`src/rtl/clint.sv`:
```
// Core-local trap sequencer: takes ecall, mret and timer interrupts at commit.
// Ports: commit (cmt_*), CSR state inputs (csr_*, *_int_*), CSR write port
// (clint_*_wen_o/wdata_o), fetch hold and redirect (clint_hold_o,
// clint_redirect_o, clint_redirect_pc_o). Sync active-high reset rst.
module clint (
    input  logic        clk,
    input  logic        rst,
    input  logic        cmt_valid_i,
    input  logic [63:0] cmt_pc_i,
    input  logic [63:0] cmt_next_pc_i,
    input  logic        cmt_ecall_i,
    input  logic        cmt_mret_i,
    input  logic        cpu_csr_wen_i,
    input  logic [63:0] csr_mtvec_i,
    input  logic [63:0] csr_mepc_i,
    input  logic [63:0] csr_mstatus_i,
    input  logic        global_int_en_i,
    input  logic        mtime_int_en_i,
    input  logic        mtime_int_pend_i,
    output logic        clint_mepc_wen_o,
    output logic [63:0] clint_mepc_wdata_o,
    output logic        clint_mcause_wen_o,
    output logic [63:0] clint_mcause_wdata_o,
    output logic        clint_mstatus_wen_o,
    output logic [63:0] clint_mstatus_wdata_o,
    output logic        clint_hold_o,
    output logic        clint_redirect_o,
    output logic [63:0] clint_redirect_pc_o
);

    typedef enum logic [1:0] {S_IDLE, S_WRITE, S_REDIRECT} state_t;
    typedef enum logic [1:0] {K_INT, K_ECALL, K_MRET} kind_t;

    localparam logic [63:0] CAUSE_MTI   = 64'h8000_0000_0000_0007;
    localparam logic [63:0] CAUSE_ECALL = 64'd11;

    state_t      state, state_n;
    kind_t       kind, kind_n;
    logic [63:0] epc_q, epc_n;
    logic [63:0] cause_q, cause_n;
    logic [63:0] mstatus_q, mstatus_n;
    logic        accept;

    logic take_int, take_ecall, take_mret;
    logic [63:0] ms_trap, ms_mret;

    // Interrupt wins over ecall and mret on the same commit.
    assign take_int   = cmt_valid_i & global_int_en_i
                      & mtime_int_en_i & mtime_int_pend_i;
    assign take_ecall = cmt_valid_i & cmt_ecall_i & ~take_int;
    assign take_mret  = cmt_valid_i & cmt_mret_i & ~take_int & ~cmt_ecall_i;

    always_comb begin
        ms_trap        = csr_mstatus_i;
        ms_trap[7]     = csr_mstatus_i[3];
        ms_trap[3]     = 1'b0;
        ms_trap[12:11] = 2'b11;
        ms_mret        = csr_mstatus_i;
        ms_mret[3]     = csr_mstatus_i[7];
        ms_mret[7]     = 1'b1;
        ms_mret[12:11] = 2'b11;
    end

    always_ff @(posedge clk) begin
        if (rst) begin
            state     <= S_IDLE;
            kind      <= K_INT;
            epc_q     <= '0;
            cause_q   <= '0;
            mstatus_q <= '0;
        end else begin
            state <= state_n;
            if (accept) begin
                kind      <= kind_n;
                epc_q     <= epc_n;
                cause_q   <= cause_n;
                mstatus_q <= mstatus_n;
            end
        end
    end

    always_comb begin
        state_n   = state;
        kind_n    = kind;
        epc_n     = epc_q;
        cause_n   = cause_q;
        mstatus_n = mstatus_q;
        accept    = 1'b0;
        unique case (state)
            S_IDLE: begin
                unique case (1'b1)
                    take_int: begin
                        accept    = 1'b1;
                        kind_n    = K_INT;
                        epc_n     = cmt_next_pc_i;
                        cause_n   = CAUSE_MTI;
                        mstatus_n = ms_trap;
                    end
                    take_ecall: begin
                        accept    = 1'b1;
                        kind_n    = K_ECALL;
                        epc_n     = cmt_pc_i;
                        cause_n   = CAUSE_ECALL;
                        mstatus_n = ms_trap;
                    end
                    take_mret: begin
                        accept    = 1'b1;
                        kind_n    = K_MRET;
                        mstatus_n = ms_mret;
                    end
                    default: ;
                endcase
                if (accept) state_n = S_WRITE;
            end
            // CPU CSR writes take priority in the CSR file; wait them out.
            S_WRITE:    if (!cpu_csr_wen_i) state_n = S_REDIRECT;
            S_REDIRECT: state_n = S_IDLE;
            default:    state_n = S_IDLE;
        endcase
    end

    always_comb begin
        clint_mepc_wen_o      = 1'b0;
        clint_mcause_wen_o    = 1'b0;
        clint_mstatus_wen_o   = 1'b0;
        clint_mepc_wdata_o    = '0;
        clint_mcause_wdata_o  = '0;
        clint_mstatus_wdata_o = '0;
        clint_redirect_o      = 1'b0;
        clint_redirect_pc_o   = '0;
        clint_hold_o          = (state != S_IDLE);
        if (state == S_WRITE) begin
            clint_mepc_wdata_o    = epc_q;
            clint_mcause_wdata_o  = cause_q;
            clint_mstatus_wdata_o = mstatus_q;
            clint_mstatus_wen_o   = 1'b1;
            clint_mepc_wen_o      = (kind != K_MRET);
            clint_mcause_wen_o    = (kind != K_MRET);
        end
        if (state == S_REDIRECT) begin
            clint_redirect_o = 1'b1;
            if (kind == K_MRET) clint_redirect_pc_o = csr_mepc_i;
            else                clint_redirect_pc_o = {csr_mtvec_i[63:2], 2'b00};
        end
    end

endmodule
```
`config.mk`:
```
export PLATFORM = ihp-sg13g2
export DESIGN_NAME = clint
export DESIGN_NICKNAME = d
export VERILOG_FILES = /design/src/rtl/clint.sv
export SDC_FILE = /design/constraint.sdc
export NUM_CORES = 1
export LEC_CHECK = 0
export BUFFER_PORTS_ARGS = -buffer_cell sg13g2_buf_1
export CAP_MARGIN = 30
export CORE_MARGIN = 22
export CORE_UTILIZATION = 42
export CTS_BUF_LIST = sg13g2_buf_4 sg13g2_buf_8
export DETAILED_ROUTE_END_ITERATION = 10
export PLACE_DENSITY = 0.79
export SYNTH_ARGS = -nofsm -noshare
export SYNTH_HDL_FRONTEND = slang
export SYNTH_SLANG_ARGS = --single-unit
```
`constraint.sdc`:
```
create_clock -name clk -period 0.95 [get_ports clk]
set_input_delay 0 -clock clk [delete_from_list [all_inputs] [get_ports clk]]
set_output_delay 0 -clock clk [all_outputs]
set_load 0.02 [all_outputs]
```
==> load_flow_metrics.sql, run 1 <==
INSERT INTO impl_metrics (metric_group, metric, value, unit) VALUES
('outcome', 'status', 'finished, violations left', ''),
('outcome', 'violations', 'fanout limit, setup timing', ''),
('critical_path', 'worstSetupStartpointType', 'flip-flop', ''),
('synthesis', 'synth_cell_types', '25', ''),
('drt', 'first_drt_pass_iteration_count', '5', ''),
('grt', 'grt_start_max_net_pins', '17', ''),
('min_path', 'min_path_cells', '4', ''),
('min_path', 'hold_end', 'epc_q[27]', ''),
('timing', 'fmaxAchievable', '725', 'MHz'),
('cts', 'cts.reportedPaths.clkPinSlew', '40', 'ps'),
('critical_path', 'worst_path_class_setup', 'reg -> reg', ''),
('synthesis', 'synth_warnings', '1', ''),
('floorplanning', 'core-area', '37300', 'sq um'),
('floorplanning', 'vertical_die_dimension', '238', 'microns'),
('synthesis', 'netlist.area_leader.share', '0.417', ''),
('synthesis', 'synth_common_cells', 'and2_1, dfrbpq_1, nand2_1, a21oi_1, o21ai_1', ''),
('floorplanning', 'nWellTaps', '0', ''),
('critical_path', 'slowest_stage', 'dfrbpq_1', ''),
('cells_and_area', 'finish.utilization', '0.883', ''),
('critical_path', 'timing.reg2reg.worst_path_depth', '10', ''),
('timing', 'setup_violations', '336', ''),
('critical_path', 'worst-r2r-setup-slack', '-430', 'ps'),
('grt', 'first_global_vias', '13100', ''),
('timing', 'worst_pin_slew', '274', 'ps'),
('synthesis', 'ys_ff_latch', '134', ''),
('critical_path', 'critical_path_peak_fanout', '8', ''),
('cells_and_area', 'flow.area_growth_from_synthesis', '109', '%'),
('floorplanning', 'die_area', '56500', 'sq um'),
('timing', 'final.setup.worst_slack', '-429', 'ps'),
('synthesis', 'synth_cells', '1111', ''),
('critical_path', 'timing.rr.start', 'state[0]', ''),
('cts', 'clk_root_buffer_cell', 'buf_8', ''),
('drt', 'route.detailed.vias_per_inst', '6.75', ''),
('grt', 'grt_pass1_wl', '118', 'mm'),
('placed_design', 'place.detailed.hpwl', '48.1', 'mm'),
('floorplanning', 'io_pins', '590', ''),
('pwr', 'power_density', '570', 'nW/um^2'),
('timing', 'drv_slew', '0', ''),
('critical_path', 'cp_slowest_stage_delay', '170', 'ps'),
('timing', 'finalCriticalPeriod', '1380', 'ps'),
('floorplanning', 'floorplan.die.width', '238', 'microns'),
('synthesis', 'ys.flop_type', 'dfrbpq_1', ''),
('cts', 'tritoncts.num_buffers', '49', ''),
('min_path', 'worstHoldPathType', 'in -> reg', ''),
('placed_design', 'buffer_ports.inserted', '526', ''),
('drt', 'drt-initial-drc-count', '2133', ''),
('timing', 'pins_over_their_fanout_limit', '1', ''),
('drt', 'wl_metal4', '17.8', 'mm'),
('timing', 'final-hold-violation-count', '0', ''),
('floorplanning', 'initial_core_utilization', '0.422', ''),
('floorplanning', 'fp-row-count', '51', ''),
('critical_path', 'worst_ep_required_time', '1150', 'ps'),
('min_path', 'hold_path.startpoint', 'cmt_pc_i[27]', ''),
('placed_design', 'placedInstanceArea', '21600', 'sq um'),
('cts', 'clk_latency', '320', 'ps'),
('synthesis', 'synth.most_common_cell', 'and2_1', ''),
('drt', 'routed-wl-metal3', '36.9', 'mm'),
('critical_path', 'timing.critical_path.arrival', '1580', 'ps'),
('critical_path', 'critical_path.endpoint_type', 'flip-flop', ''),
('drt', 'dr_total_vias', '14600', ''),
('synthesis', 'mappedNetlistArea', '15700', 'sq um'),
('synthesis', 'post_synth.cell_area_avg', '14.2', 'sq um'),
('cells_and_area', 'stdcell_area', '32900', 'sq um'),
('drt', 'drc_errors', '0', ''),
('timing', 'tightest_slew_margin_relative_to_the_limit', '0.891', ''),
('cells_and_area', 'post_route_cells_drive_above_1_share', '0.296', ''),
('drt', 'drt-total-wl', '99.0', 'mm'),
('cts', 'max-clock-path-buffers', '3', ''),
('grt', 'gr-usage-all-layers', '0.189', ''),
('synthesis', 'post-synth-top-area-cell', 'dfrbpq_1', ''),
('cts', 'cts.htree.levels', '5', '');
## layout by cell type (no fill, tap or decap), types with 66 or more instances in the layout
cell type and n:
nand2_1 73, tiehi 134, a21oi_2 69, dlygate4sd3_1 189, nand4_1 66, dfrbpq_1 132, o21ai_1 127, buf_8 301
and2_1 77, inv_1 74, buf_1 397
## where the power goes
group | internal, W | total [W] | switching [W]
Combinational | 0.00234 | 0.00434 | 0.00200
Clock | 0.00380 | 0.00616 | 0.00236
Sequential | 0.00807 | 0.00826 | 0.000185
Total | 0.0142 | 0.0188 | 0.00454
## layer usage
| metal | up-vias | share of wire | global-route usage |
|---|---|---|---|
| Metal3 | 1814 | 0.37 | 0.264 |
| Metal2 | 6941 | 0.43 | 0.463 |
| Metal4 | 153 | 0.18 | 0.0571 |
| Metal1 | 5710 | - | - |
| Metal5 | - | 0.012 | 0.000967 |
## flip-flops by register name (all words and copies together) (netlist names)
register,count
cause_q,3
mstatus_q,63
kind,2
state,2
epc_q,64
## stage by stage
step           setup TNS [ps]  hold WS (ps)  power, W  instances  setup slack, ps
5_1_grt               -114590          45.3    0.0190       2166             -549
3_3_place_gp           -22220           178    0.0103       1868             -156
2_1_floorplan            -256          95.5   0.00944       1302            -5.28
3_5_place_dp           -26210           185    0.0103       1868             -214
6_report               -90580          53.2    0.0188       2166             -429
4_1_cts                -72340          1.12    0.0173       2158             -299
## cell families after synthesis
group                  Yosys count  share of synthesized area
buffers and inverters          244                      0.138
and+or+nand+nor                409                      0.242
AOI/OAI and AO/OA              322                      0.201
other                            2                   0.000922
DFF                            134                      0.417
## worst max-delay path, delay by kind of cell, from the launching register on
kind	cells	cell delay, ps
and+or+nand+nor	2	200
DFF	1	170
buffers and inverters	6	580
AOI/OAI and AO/OA	2	310
## area by class of cell
type	instances	area (sq um)
Clock buffer	49	1160
Multi-Input combinational cell	731	7690
Fill cell	820	4370
Sequential cell	134	6570
Inverter	70	396
Clock inverter	6	32.7
Tie cell	193	1400
Timing Repair Buffer	983	15700
## worst max-delay path by stage
stage | startpoint | endpoint | cells after the start
CTS | state[0] | clint_mcause_wdata_o[1] | 7
global placement | state[0] | mstatus_q[51] | 7
finish | state[0] | epc_q[59] | 10
global route | state[0] | epc_q[59] | 10
floorplan | state[0] | epc_q[0] | 8
detailed placement | state[0] | mstatus_q[35] | 6
## timing repair
item,in CTS,in global routing
resized for setup,577,292
pin swaps,90,178
setup buffers,48,21
setup endpoints to repair,334,335
hold endpoints to repair,127,2
hold buffers,187,2
No activity file was read; power rests on OpenSTA's default activity.
==> run 2: changes to the inputs <==
- SETUP_SLACK_MARGIN: not set -> 0.1
==> load_flow_metrics.sql, run 2 (synthesized netlist as in run 1, its figures left out) <==
INSERT INTO impl_metrics (metric_group, metric, value, unit) VALUES
('outcome', 'status', 'finished, violations left', ''),
('outcome', 'violations', 'fanout limit, setup timing', ''),
('cts', 'tritoncts_num_sinks', '134', ''),
('timing', 'final-hold-violation-count', '0', ''),
('drt', 'route.detailed.vias_per_inst', '6.95', ''),
('run', 'max_cap_viol_count', '0', ''),
('floorplanning', 'vertical_die_dimension', '238', 'microns'),
('timing', 'rsz0062_at_grt', 'true', ''),
('cells_and_area', 'mostFrequentLayoutCells', 'buf_1, buf_8, dlygate4sd3_1, tiehi, dfrbpq_1', ''),
('floorplanning', 'floorplan.die.width', '238', 'microns'),
('cts', 'clk_latency', '310', 'ps'),
('cts', 'max-clock-path-buffers', '3', ''),
('grt', 'antenna_found_initial', '0', ''),
('pwr', 'comb_power_frac', '0.240', ''),
('cts', 'cts.htree.levels', '5', ''),
('grt', 'grt_start_max_net_pins', '17', ''),
('critical_path', 'timing.critical_path.arrival', '1690', 'ps'),
('cells_and_area', 'largest_registers', 'epc_q (64), mstatus_q (63), cause_q (3)', ''),
('cells_and_area', 'number_of_flip_flops_under_the_largest_register_name', '64', ''),
('critical_path', 'critical_path.endpoint_type', 'flip-flop', ''),
('cells_and_area', 'largest_register', 'epc_q', ''),
('grt', 'first_global_vias', '13000', ''),
('critical_path', 'worst_path_class_setup', 'reg -> reg', ''),
('cells_and_area', 'post_route_cells_drive_above_1_share', '0.301', ''),
('placed_design', 'place_ws', '-250', 'ps'),
('timing', 'final.setup.worst_slack', '-567', 'ps'),
('cts', 'clk_root_buffer_cell', 'buf_8', ''),
('pwr', 'ir_drop', '14.2', 'mV'),
('cells_and_area', 'finish.utilization', '0.893', ''),
('cts', 'cts.reportedPaths.clkPinSlew', '30', 'ps'),
('grt', 'globalRoutemetal4Util', '0.0447', ''),
('drt', 'drt-initial-drc-count', '2449', ''),
('cells_and_area', 'non_filler_instances', '2187', ''),
('pwr', 'pwr-share-seq', '0.437', ''),
('critical_path', 'critical_path_peak_fanout', '7', ''),
('pwr', 'switch_share', '0.244', ''),
('placed_design', 'place.detailed.hpwl', '50.1', 'mm'),
('grt', 'grt_most_used_layer', 'Metal2', ''),
('floorplanning', 'core-area', '37300', 'sq um'),
('pwr', 'share_clk_of_total_power', '0.323', ''),
('placed_design', 'routabilityCongestion', '0.758', ''),
('timing', 'drv_slew', '0', ''),
('floorplanning', 'io_pins', '590', ''),
('cells_and_area', 'layout_commonest_cell', 'buf_1', ''),
('drt', 'first_drt_pass_iteration_count', '5', ''),
('grt', 'globalRoutemetal3Util', '0.275', ''),
('timing', 'finalCriticalPeriod', '1520', 'ps'),
('cells_and_area', 'antennaDiodeCount', '0', ''),
('grt', 'grt_pass1_wl', '119', 'mm'),
('floorplanning', 'nWellTaps', '0', ''),
('timing', 'fmaxAchievable', '659', 'MHz'),
('timing', 'setup-tns-final', '-112180', 'ps'),
('grt', 'gr-usage-all-layers', '0.191', ''),
('drt', 'drc_errors', '0', ''),
('timing', 'tightest_slew_margin_relative_to_the_limit', '0.894', ''),
('drt', 'drt-wirelength-per-cell', '47.6', 'microns'),
('grt', 'global_route.usage.metal2', '0.470', ''),
('drt', 'dr_total_vias', '15200', ''),
('drt', 'postRouteAntennaNets', '0', ''),
('cells_and_area', 'flow.area_growth_from_synthesis', '111', '%'),
('cts', 'tritoncts', 'done', ''),
('placed_design', 'dp.cells', '1871', ''),
('floorplanning', 'die_area', '56500', 'sq um'),
('pwr', 'total_power', '0.0189', 'W'),
('min_path', 'worstHoldPathType', 'in -> reg', ''),
('timing', 'setup_violations', '335', ''),
('timing', 'fin_skew', '13.2', 'ps'),
('grt', 'globalRouteOverflowTotal', '0', ''),
('floorplanning', 'initial_core_utilization', '0.422', ''),
('critical_path', 'worst_ep_required_time', '1130', 'ps'),
('cts', 'tritoncts.num_buffers', '49', ''),
('pwr', 'cellLeakagePower', '809', 'nW'),
('timing', 'finalCritPeriodShare', '1.60', ''),
('timing', 'worst_pin_slew', '265', 'ps'),
('floorplanning', 'fp-row-count', '51', ''),
('cells_and_area', 'final_nets', '2512', ''),
('pwr', 'internal-power', '0.0143', 'W'),
('pwr', 'power_density', '568', 'nW/um^2'),
('drt', 'drt-total-wl', '104', 'mm'),
('critical_path', 'worstSetupStartpointType', 'flip-flop', ''),
('timing', 'pins_over_their_fanout_limit', '1', ''),
('placed_design', 'buffer_ports.inserted', '526', ''),
('pwr', 'power.net_switching', '0.00461', 'W');
run 2: cell count changes in the layout (fill, tap and decap cells not counted), moves of 4 or more:
cell / delta
nand2_1: -17
buf_8: +19
buf_4: -10
buf_1: +14
a21oi_1: +4
nand2_2: +17
a21oi_2: -4
run 2: cell type report:
cell class              count  area [sq um]
repair buffers           1004         16000
flip-flops and latches    134          6570
multi-input cells         731          7720
inverters                  70           399
clock inverters             6          32.7
fillers                   746          4010
tie cells                 193          1400
clock buffers              49          1160
run 2: repair_timing:
item | 4_1_cts | 5_1_grt
cloned | 0 | 0
hold buffers | 190 | 0
endpoints found under the setup margin | 336 | 335
pin swaps | 176 | 126
resized for setup | 562 | 329
setup buffers | 28 | 43
hold endpoints to repair | 128 | 0
run 2: metal layers:
metal   wire [microns]  up-vias  part of all wire
Metal4           17600      149              0.17
Metal3           41100     1983              0.39
Metal1               -     5751                 -
Metal5            1240        -             0.012
Metal2           44100     7327              0.42
run 2: worst paths after layout:
check / cells after the start / slack [ps] / start / to
max: 9 / -570 / state[0] / epc_q[5]
min: 4 / 50 / cmt_next_pc_i[45] / epc_q[45]
max reg2reg: 9 / -570 / state[0] / epc_q[5]
min reg2reg: 2 / 310 / mstatus_q[63] / mstatus_q[63]
run 2: power groups by stage:
stage | logic [W] | registers (W) | clock network [W]
after detailed placement | 0.00215 | 0.00824 | 0
final | 0.00453 | 0.00825 | 0.00611
after floorplan | 0.00127 | 0.00820 | 0
after global routing | 0.00463 | 0.00826 | 0.00626
after CTS | 0.00335 | 0.00819 | 0.00574
after global placement | 0.00209 | 0.00823 | 0
run 2: worst max-delay path, cell delays in order (launching register included):
cell and delay [ps]:
dfrbpq_1 200, buf_1 100, nor2_2 130, nand4_1 160, buf_2 150, buf_8 110, buf_4 90, buf_1 80
o21ai_1 190, a21o_1 170
run 2: through the flow:
stage	instance area, sq um	hold slack [ps]
2_1_floorplan	17200	95.5
3_3_place_gp	21800	178
3_5_place_dp	21800	184
4_1_cts	30200	4.60
5_1_grt	33300	29.1
6_report	33300	47.1
==> run 3: changes to the inputs <==
==> constraint.sdc (replaced) <==
create_clock -name clk -period 0.95 [get_ports clk]
set_input_delay 0.0475 -clock clk [delete_from_list [all_inputs] [get_ports clk]]
set_output_delay 0.0475 -clock clk [all_outputs]
set_load 0.02 [all_outputs]
==> load_flow_metrics.sql, run 3 (synthesized netlist as in run 1, its figures left out) <==
INSERT INTO impl_metrics (metric_group, metric, value, unit) VALUES
('cells_and_area', 'layout.area.seq', '6570', 'sq um'),
('cells_and_area', 'layout_commonest_cell', 'buf_1', ''),
('min_path', 'min_path_cells', '4', ''),
('critical_path', 'timing.rr.start', 'state[0]', ''),
('cells_and_area', 'number_of_flip_flops_under_the_largest_register_name', '64', ''),
('placed_design', 'placedInstanceArea', '22000', 'sq um'),
('drt', 'drc_errors', '0', ''),
('cells_and_area', 'fill_cell_instance_count_of_the_final_layout', '693', ''),
('cells_and_area', 'stdcell_area', '34000', 'sq um'),
('placed_design', 'place.detailed.hpwl', '49.8', 'mm'),
('drt', 'dr_total_vias', '14500', ''),
('grt', 'antenna_found_initial', '0', ''),
('min_path', 'hold_path.startpoint', 'cmt_pc_i[14]', ''),
('cells_and_area', 'multiInputGateArea', '7810', 'sq um'),
('placed_design', 'routabilityCongestion', '0.765', ''),
('timing', 'finalCriticalPeriod', '1560', 'ps'),
('timing', 'finalCritPeriodShare', '1.64', ''),
('floorplanning', 'floorplan.die.width', '238', 'microns'),
('floorplanning', 'die_area', '56500', 'sq um'),
('critical_path', 'timing.reg2reg.worst_path_depth', '10', ''),
('grt', 'grt_start_max_net_pins', '17', ''),
('run', 'max_cap_viol_count', '0', ''),
('floorplanning', 'fp-row-count', '51', ''),
('drt', 'drt-total-wl', '98.2', 'mm'),
('drt', 'drt-initial-drc-count', '2002', ''),
('timing', 'fmaxAchievable', '643', 'MHz'),
('drt', 'first_drt_pass_iteration_count', '7', ''),
('drt', 'drt-wirelength-per-cell', '45.5', 'microns'),
('cells_and_area', 'final_nets', '2483', ''),
('critical_path', 'worst_path_class_setup', 'reg -> out', ''),
('grt', 'gr-usage-all-layers', '0.187', ''),
('floorplanning', 'nWellTaps', '0', ''),
('min_path', 'worstHoldPathType', 'in -> reg', ''),
('outcome', 'violations', 'fanout limit, setup timing', ''),
('timing', 'rsz0062_at_grt', 'true', ''),
('drt', 'route.detailed.vias_per_inst', '6.73', ''),
('critical_path', 'critical_path_peak_fanout', '8', ''),
('cells_and_area', 'largest_register', 'epc_q', ''),
('cts', 'max-clock-path-buffers', '3', ''),
('cells_and_area', 'antennaDiodeCount', '0', ''),
('grt', 'globalRouteOverflowTotal', '0', ''),
('floorplanning', 'core-area', '37300', 'sq um'),
('cts', 'tritoncts', 'done', ''),
('pwr', 'ir_drop', '10.4', 'mV'),
('critical_path', 'critical_path.endpoint_type', 'primary output', ''),
('cells_and_area', 'finish.utilization', '0.912', ''),
('floorplanning', 'initial_core_utilization', '0.422', ''),
('timing', 'final.setup.worst_slack', '-606', 'ps'),
('timing', 'fin_skew', '10.4', 'ps'),
('cts', 'clk_root_buffer_cell', 'buf_8', ''),
('timing', 'final-hold-violation-count', '0', ''),
('pwr', 'cellLeakagePower', '791', 'nW'),
('cts', 'tritoncts_num_sinks', '134', ''),
('cells_and_area', 'post_route_cells_drive_above_1_share', '0.331', ''),
('timing', 'worst_pin_slew', '249', 'ps'),
('floorplanning', 'io_pins', '590', ''),
('cts', 'clk_latency', '320', 'ps'),
('timing', 'pins_over_their_fanout_limit', '1', ''),
('pwr', 'power_density', '563', 'nW/um^2'),
('cts', 'cts.htree.levels', '5', ''),
('timing', 'tightest_slew_margin_relative_to_the_limit', '0.901', ''),
('timing', 'setup_violations', '335', ''),
('grt', 'grt_pass1_wl', '116', 'mm'),
('floorplanning', 'vertical_die_dimension', '238', 'microns'),
('timing', 'drv_slew', '0', ''),
('cells_and_area', 'mostFrequentLayoutCells', 'buf_1, buf_8, tiehi, dfrbpq_1, dlygate4sd3_1', ''),
('placed_design', 'buffer_ports.inserted', '526', ''),
('cells_and_area', 'flow.area_growth_from_synthesis', '116', '%'),
('critical_path', 'regToRegEndpoint', 'epc_q[40]', ''),
('cts', 'tritoncts.num_buffers', '49', ''),
('critical_path', 'worstSetupStartpointType', 'flip-flop', ''),
('critical_path', 'worst-r2r-setup-slack', '-490', 'ps'),
('grt', 'first_global_vias', '12700', ''),
('critical_path', 'worst_ep_required_time', '900', 'ps'),
('outcome', 'status', 'finished, violations left', ''),
('cells_and_area', 'largest_registers', 'epc_q (64), mstatus_q (63), cause_q (3)', ''),
('timing', 'setup-tns-final', '-113800', 'ps'),
('critical_path', 'timing.critical_path.arrival', '1510', 'ps'),
('cts', 'cts.reportedPaths.clkPinSlew', '40', 'ps'),
('drt', 'postRouteAntennaNets', '0', ''),
('min_path', 'hold_end', 'epc_q[14]', '');
==> run 3: layer usage <==
metal,routed length (microns),share of wire,track usage,up-vias
Metal3,37900,0.39,0.256,1662
Metal1,-,-,-,5698
Metal2,43700,0.45,0.474,7068
Metal5,710,0.0072,0.00290,-
Metal4,15800,0.16,0.0440,89
==> run 3: repair_timing <==
action / CTS / global route
pin swaps: 187 / 140
setup endpoints to repair: 336 / 336
setup buffers: 39 / 45
hold endpoints to repair: 103 / 0
gates resized for setup: 698 / 300
hold buffers: 131 / 0
==> run 3: area by class of cell <==
cell class | count | share of cell area
Timing Repair Buffer | 975 | 0.489
Inverter | 70 | 0.0120
Clock inverter | 6 | 0.000961
Sequential cell | 134 | 0.193
Clock buffer | 49 | 0.0340
Tie cell | 193 | 0.0412
Multi-Input combinational cell | 731 | 0.230
==> run 3: worst max-delay path by stage <==
stage	start	endpoint	cells after the start
4_1_cts	state[0]	clint_mepc_wdata_o[7]	8
6_report	kind[0]	clint_redirect_pc_o[14]	9
5_1_grt	kind[0]	clint_redirect_pc_o[14]	9
2_1_floorplan	state[0]	epc_q[0]	8
3_3_place_gp	mtime_int_pend_i	epc_q[41]	9
3_5_place_dp	state[0]	clint_mepc_wdata_o[7]	9
==> run 3: through the flow <==
| step | instances | hold WS [ps] | power [W] | setup WS, ps |
|---|---|---|---|---|
| detailed placement | 1889 | 230 | 0.0104 | -455 |
| CTS | 2113 | 0.518 | 0.0175 | -342 |
| global route | 2158 | 29.0 | 0.0194 | -675 |
| global placement | 1880 | 225 | 0.0103 | -164 |
| finish | 2158 | 45.0 | 0.0191 | -606 |
| floorplan | 1302 | 158 | 0.00949 | -5.18 |
==> run 3: power by group <==
group	total (W)	internal, W	switching, W
clock network	0.00609	0.00380	0.00229
registers	0.00824	0.00807	0.000167
logic	0.00481	0.00272	0.00209
==> run 3: critical path, cell delays in order (launching register included) <==
cell and delay (ps):
dfrbpq_2 210, buf_8 80, nor2b_2 90, buf_8 110
buf_16 80, buf_16 80, buf_1 160, nand2_2 160
a21oi_2 120, buf_8 100
